File: config.mk
export PLATFORM = asap7
export DESIGN_NAME = stack_unit
export DESIGN_NICKNAME = d
export VERILOG_FILES = /design/src/rtl/stack_unit.sv
export SDC_FILE = /design/constraint.sdc
export NUM_CORES = 2
export LEC_CHECK = 0
export BUFFER_PORTS_ARGS = -buffer_cell BUFx2_ASAP7_75t_R
export CAP_MARGIN = 0
export CORE_AREA = 1 1 85.6 85.8
export CORNER = BC
export DETAILED_ROUTE_END_ITERATION = 16
export DIE_AREA = 0 0 86.6 86.8
export PLACE_DENSITY_LB_ADDON = 0.08
export RECOVER_POWER = 100
export SLEW_MARGIN = 20
export SYNTH_ARGS = -nofsm -noshare
export SYNTH_HDL_FRONTEND = slang
export SYNTH_SLANG_ARGS = --single-unit
File: constraint.sdc
# times in ps, capacitances in fF
create_clock -name i_clk -period 375 [get_ports i_clk]
set_clock_uncertainty 15 [all_clocks]
set_input_delay 37.5 -clock i_clk [delete_from_list [all_inputs] [get_ports i_clk]]
set_output_delay 37.5 -clock i_clk [all_outputs]
set_load 2 [all_outputs]
File: src/rtl/stack_unit.sv
// Downward-growing LIFO with registered pop data, pointer load and occupancy count.
// Define STACK_GUARD_EN to block overflow/underflow and raise sticky ovf/unf flags.
module stack_unit #(
    parameter  int WIDTH = 10,
    parameter  int DEPTH = 256,
    localparam int AW    = $clog2(DEPTH)
) (
    input  logic             i_clk,
    input  logic             i_rst,
    input  logic             i_push,
    input  logic             i_pop,
    input  logic             i_ld,
    input  logic [AW-1:0]    i_sp_in,
    input  logic [WIDTH-1:0] i_din,
    input  logic             i_clr_err,
    output logic [WIDTH-1:0] o_dout,
    output logic             o_dout_vld,
    output logic [AW-1:0]    o_sp,
    output logic [AW:0]      o_count,
    output logic             o_empty,
    output logic             o_full,
    output logic             o_ovf,
    output logic             o_unf
);
    localparam logic [AW:0] CNT_FULL = (AW+1)'(DEPTH);

    logic [WIDTH-1:0] r_mem [DEPTH];
    logic [AW-1:0]    r_sp;
    logic [AW:0]      r_count;
    logic [WIDTH-1:0] r_dout;
    logic             r_dout_vld;

    logic             w_empty;
    logic             w_full;
    logic             w_both;
    logic             w_push;
    logic             w_pop;
    logic             w_wr_en;
    logic [AW-1:0]    w_wr_addr;

    assign w_empty = (r_count == '0);
    assign w_full  = (r_count == CNT_FULL);

    // Push+pop on an empty stack degrades to a plain push.
    assign w_both  = i_push & i_pop & ~w_empty;

`ifdef STACK_GUARD_EN
    assign w_push  = i_push & ~w_both & ~w_full;
    assign w_pop   = i_pop & ~i_push & ~w_empty;
`else
    assign w_push  = i_push & ~w_both;
    assign w_pop   = i_pop & ~i_push;
`endif

    assign w_wr_en   = ~i_rst & ~i_ld & (w_push | w_both);
    assign w_wr_addr = w_both ? r_sp : (r_sp - 1'b1);

    always_ff @(posedge i_clk) begin
        if (w_wr_en) begin
            r_mem[w_wr_addr] <= i_din;
        end
    end

    always_ff @(posedge i_clk) begin
        if (i_rst) begin
            r_sp       <= '0;
            r_count    <= '0;
            r_dout     <= '0;
            r_dout_vld <= 1'b0;
        end else begin
            r_dout_vld <= 1'b0;
            if (i_ld) begin
                r_sp    <= i_sp_in;
                r_count <= {1'b0, AW'(0) - i_sp_in};
            end else if (w_both) begin
                r_dout     <= r_mem[r_sp];
                r_dout_vld <= 1'b1;
            end else if (w_push) begin
                r_sp <= r_sp - 1'b1;
                // Without guarding, a push on a full stack overwrites the oldest entry.
                if (!w_full) begin
                    r_count <= r_count + 1'b1;
                end
            end else if (w_pop) begin
                r_dout     <= r_mem[r_sp];
                r_dout_vld <= 1'b1;
                r_sp       <= r_sp + 1'b1;
                if (!w_empty) begin
                    r_count <= r_count - 1'b1;
                end
            end
        end
    end

`ifdef STACK_GUARD_EN
    logic r_ovf;
    logic r_unf;
    logic w_ovf_set;
    logic w_unf_set;

    assign w_ovf_set = i_push & ~i_pop & w_full & ~i_ld;
    assign w_unf_set = i_pop & ~i_push & w_empty & ~i_ld;

    // A new error event in the same cycle as clr_err keeps the flag set.
    always_ff @(posedge i_clk) begin
        if (i_rst) begin
            r_ovf <= 1'b0;
            r_unf <= 1'b0;
        end else begin
            r_ovf <= w_ovf_set | (r_ovf & ~i_clr_err);
            r_unf <= w_unf_set | (r_unf & ~i_clr_err);
        end
    end

    assign o_ovf = r_ovf;
    assign o_unf = r_unf;
`else
    logic w_unused_clr;
    assign w_unused_clr = i_clr_err;
    assign o_ovf = 1'b0;
    assign o_unf = 1'b0;
`endif

    assign o_dout     = r_dout;
    assign o_dout_vld = r_dout_vld;
    assign o_sp       = r_sp;
    assign o_count    = r_count;
    assign o_empty    = w_empty;
    assign o_full     = w_full;

endmodule

* After elaboration in Yosys (flattened, before gate mapping)
Memory sizes are Yosys's and may differ from the RTL's. A register that Yosys moved wholly into a read port is not among the register bits.
Index checks and enable logic that the tools add are counted.
** Word-level totals
- Register bits after elaboration :: 28
- Memory bits (writable) :: 2560
- Bits of input ports :: 24
- Output and inout bits :: 32
- Memories :: 1
** Cells by class
- Add/subtract/negate cells :: 5
- Equality and inequality tests :: 7
- Mux-type cells :: 21
- Bitwise operators :: 12
- Reductions and logical operators :: 9
** Memories
- r_mem :: depth 256, bits a word 10, read ports 1, clocked after memory_dff 1, write ports 1, RTL line 27 : logic [WIDTH-1:0] r_mem [DEPTH];
** Operators with widths (number)
- $mux 8 :: 9
- $mux 9 :: 4
- $mux 10 :: 3
- $add 9x1->9 const B :: 1
- $eq 9x9->1 const B :: 1
- $logic_not 9->1 :: 1
- $sub 9x1->9 const B :: 1
- $add 8x1->8 const B :: 1
- $reduce_and 4->1 :: 2
- $sub 1x8->8 const A :: 1
- $sub 8x1->8 const B :: 1
- $and 1x1->1 :: 6
- $ne 2x2->1 const B :: 3
- $mux 1 :: 5
- $not 1->1 :: 5
- $reduce_bool 2->1 :: 2
- $ne 3x2->1 const B :: 1
- $ne 3x3->1 const B :: 1
- $reduce_and 3->1 :: 1
- $reduce_bool 3->1 :: 1
- $ne 2x1->1 const B :: 1
- $reduce_and 2->1 :: 1
- $reduce_or 2->1 :: 1
- $or 1x1->1 :: 1

* Logic depth before layout (Yosys ltp)
- Depth in word-level cells :: 10
- Mapped depth :: 15
- Mapped depth without buffers :: 12

* Worst setup path before layout
OpenSTA, ideal clock, no wires.
- Kind :: reg2reg
- Start :: register r_count[1], in the netlist o_count[1]
- End :: register r_count[6], in the netlist o_count[6]
- Library setup time :: 14.3 ps
- Data arrival time :: 323.7 ps
- Data required time :: 345.7 ps
- Slack :: 22.0 ps
- Stages on the path, launching flop included :: 15
- Period minus slack after synthesis :: 353.0 ps
- Cells stage by stage :: DFFHQNx1 AND4x1 BUFx3 AO31x2 NAND2x1 INVx1 BUFx2 FAx1 NAND2x1 OR3x1 AO21x1 OA21x2 XNOR2x2 AND3x1 AOI211x1
** Between the ends
- Longest elaborated chain between the ends :: 8
- Elaborated cells on any way between the ends :: 19
- Classes of those cells :: 2 x add/sub; 4 x eq/ne; 6 x mux; 4 x bitwise; 3 x reduce/logical
** RTL lines
- from (decl) :: RTL line 29 : logic [AW:0] r_count;
- from (signal assigned) :: RTL line 74 : r_count <= {1'b0, AW'(0) - i_sp_in};
- from (signal assigned) :: RTL line 82 : r_count <= r_count + 1'b1;
- from (signal assigned) :: RTL line 89 : r_count <= r_count - 1'b1;
- parallel branches: the longest is 8 deep, another holds $sub 9x1->9
Parallel ways; which one is timed is not known. The select of a mux whose other input is x is not followed.
A chain may end at the register's enable or synchronous reset.

==> metrics.cfg <==
[timing]
achievable-frequency_mhz = 2500
max_slew.worst_pin.slew_ps = 212
relSlewSlack = 0.337
layout_setup_ws_ps = -24.6
period_minus_slack_ps = 400
timing.final.crit_share = 1.07
maxSlewViolCount = 0
hold_viol = 0
setup_violations = 80
rsz0062_at_grt = true

[finish]
multi_input_area_um2 = 884
drive_gt1_frac = 0.277
syn_to_final_growth_pct = 6.85
register_area_um2 = 757
diodes = 0
final_nets = 13569
stdcell_area_um2 = 1900
fill_cells = 30500

[route]
first_iter_violations = 2648
routed_wl_mm = 62.5
m2_length_mm = 27.9
drc_errors = 0
drt-pass1-iter-count = 6
wl_per_cell_um = 4.23
route.m4.wl_mm = 4.26
wl_m3_mm = 29.5
avgViaCountPerCell = 8.53
num_vias = 126049
postRouteAntennaNets = 0

[critical_path]
crit_type = reg2reg
cp_max_fo = 19
start_kind = flop
cp.arrival_ps = 486
crit_required_ps = 461
end_kind = flop

[die]
fp-row-count = 313
initial_utilization = 0.249
die_h_um = 86.8
core_area_um2 = 7150
ioPinCount = 56
design.die.area_um2 = 7520
die_x_um = 86.6

[synth]
ys_top_cells_by_count = 2596 x DFFHQNx1, 2417 x AO21x1, 2112 x NOR2x1
synth_top_area_share = 0.425
yosysTopAreaCell = DFFHQNx1
synth_seq_cells = 2596
synth_area_um2 = 1780
synth_area_leaders = DFFHQNx1 43%, AO21x1 12%, NOR2x1 10%, NAND2x1 5.8%, OA211x2 5.1%
netlist_instances = 13672
synth.avg_cell_area_um2 = 0.130
synth-seq-area-share = 0.425
ys.flop_type = DFFHQNx1
synth.distinct_cells = 54
synthMostInstantiatedCell = DFFHQNx1
async_reset_ff_frac = 0
synth_warnings = 1

[clock_network]
cts_tree = built
clk_pin_slew_ps = 14
htree_levels = 4
cts-buffers-inserted = 159
cts-root-buf = BUFx16f
cts.sinks = 2596
cts_buffer_depth = 4
insertion_delay_ps = 109

[outcome]
outcome = finished, violations left
violations = setup timing

[place]
io_buffer_count = 52
place_area_um2 = 1790
gp_congestion = 0.568
hpwlAfterDp_mm = 41.4

[job]
maxCapViolations = 0

[pwr]
leakagePower_nw = 1300
vdd_drop_max_mv = 5.71
finalPower_mw = 27.2
power.density_nw_per_um2 = 14300

[global_route]
grt_overflow_total = 0
grt_max_degree = 58
grt_first_pass_wirelength_mm = 82.9
grt_usage = 0.0951
grt_pass1_vias = 106201

[worst_hold_path]
hold_path.startpoint = r_mem[171][3]
hold_path_class = reg2reg

flip-flops by register name, indices dropped and copies added (netlist names), named ones only:
name	cells
r_mem	2560
o_dout_vld	1
o_sp	8
o_dout	10
o_count	9
final timing paths:
check	end	slack, ps	cells past startpoint
max reg2reg	o_dout[1]	-25	11
min reg2reg	r_mem[171][3]	20	1
min	r_mem[171][3]	20	1
max	o_dout[1]	-25	11
metrics by stage:
| step | TNS [ps] | std cells | util | worst slack, ps | hold slack (ps) |
|---|---|---|---|---|---|
| 3_5_place_dp | -575 | 14225 | 0.250 | -51.3 | 19.9 |
| 6_report | -277 | 14770 | 0.266 | -24.6 | 20.0 |
| 2_1_floorplan | 0 | 13673 | - | 22.0 | 18.7 |
| 3_3_place_gp | -386 | 14225 | 0.250 | -38.8 | 19.8 |
| 4_1_cts | -11.2 | 14723 | 0.266 | -3.91 | 0.0773 |
| 5_1_grt | -3608 | 14770 | 0.266 | -32.6 | 18.8 |
cell usage in the layout (no fill, tap or decap), types with 61 or more instances in the layout:
cell type / Yosys / routed
OR3x1: 60 / 61
OA211x2: 783 / 783
OA21x2: 437 / 437
OAI21x1: 192 / 192
INVx1: 598 / 594
NOR2x1: 2112 / 2115
AO21x1: 2417 / 2414
BUFx2: 1049 / 400
BUFx6f: 116 / 208
DFFHQNx1: 2596 / 2591
AND3x1: 217 / 216
AOI211x1: 229 / 229
AO221x1: 84 / 82
OR4x1: 132 / 132
OR2x2: 413 / 410
AO21x2: 135 / 138
BUFx3: 160 / 387
OA33x2: 78 / 78
NAND2x1: 1171 / 1173
AND2x2: 326 / 338
BUFx24: 0 / 165
cell families after synthesis:
| family | share of synthesized area |
|---|---|
| other | 0.0000246 |
| adder cells (fa/ha/maj) | 0.000115 |
| flip-flops | 0.425 |
| AND/OR/NAND/NOR | 0.230 |
| XOR/XNOR | 0.00255 |
| AO/OA/AOI/OAI | 0.264 |
| buffers and inverters | 0.0780 |
power breakdown:
part / switching, mW / total, mW / leakage [nW] / internal (mW)
clock network: 4.22 / 11.2 / 91.7 / 6.97
logic: 2.23 / 4.23 / 877 / 2.00
registers: 0.378 / 11.7 / 335 / 11.4
total: 6.83 / 27.2 / 1300 / 20.3
worst max-delay path: stages, from the launching register on:
cell and delay, ps:
DFFHQNx3 58, BUFx6f 20, BUFx12f 13, BUFx12f 20, BUFx4f 34, OA211x2 29, OA21x2 19, OR4x1 33
AO32x1 37, OA211x2 35, OR2x2 19, AO221x1 21
layer usage:
layer,vias up,part of all wire,GRT usage
M6,0,0,0
M1,45744,-,-
M2,74150,0.45,0.237
M4,436,0.068,0.0230
M5,0,0.014,0.00912
M7,-,0,0
M3,5719,0.47,0.192
repair_timing:
| action | in CTS | in global routing |
|---|---|---|
| gates cloned | 5 | 15 |
| endpoints found under the setup margin | 73 | 119 |
| pin swaps | 23 | 55 |
| hold endpoints to repair | 1884 | 0 |
| hold buffers | 187 | 0 |
| setup buffers | 18 | 35 |
| gates resized for setup | 93 | 105 |
cell type report:
type,count,area share
well taps,1098,0.0168
clock buffers,257,0.0461
inverters,599,0.0139
multi-input cells,9113,0.465
flip-flops and latches,2596,0.398
clock inverters,32,0.00205
repair buffers,1073,0.0585
tie cells,2,0.0000460
No activity file was read; power rests on OpenSTA's default activity.
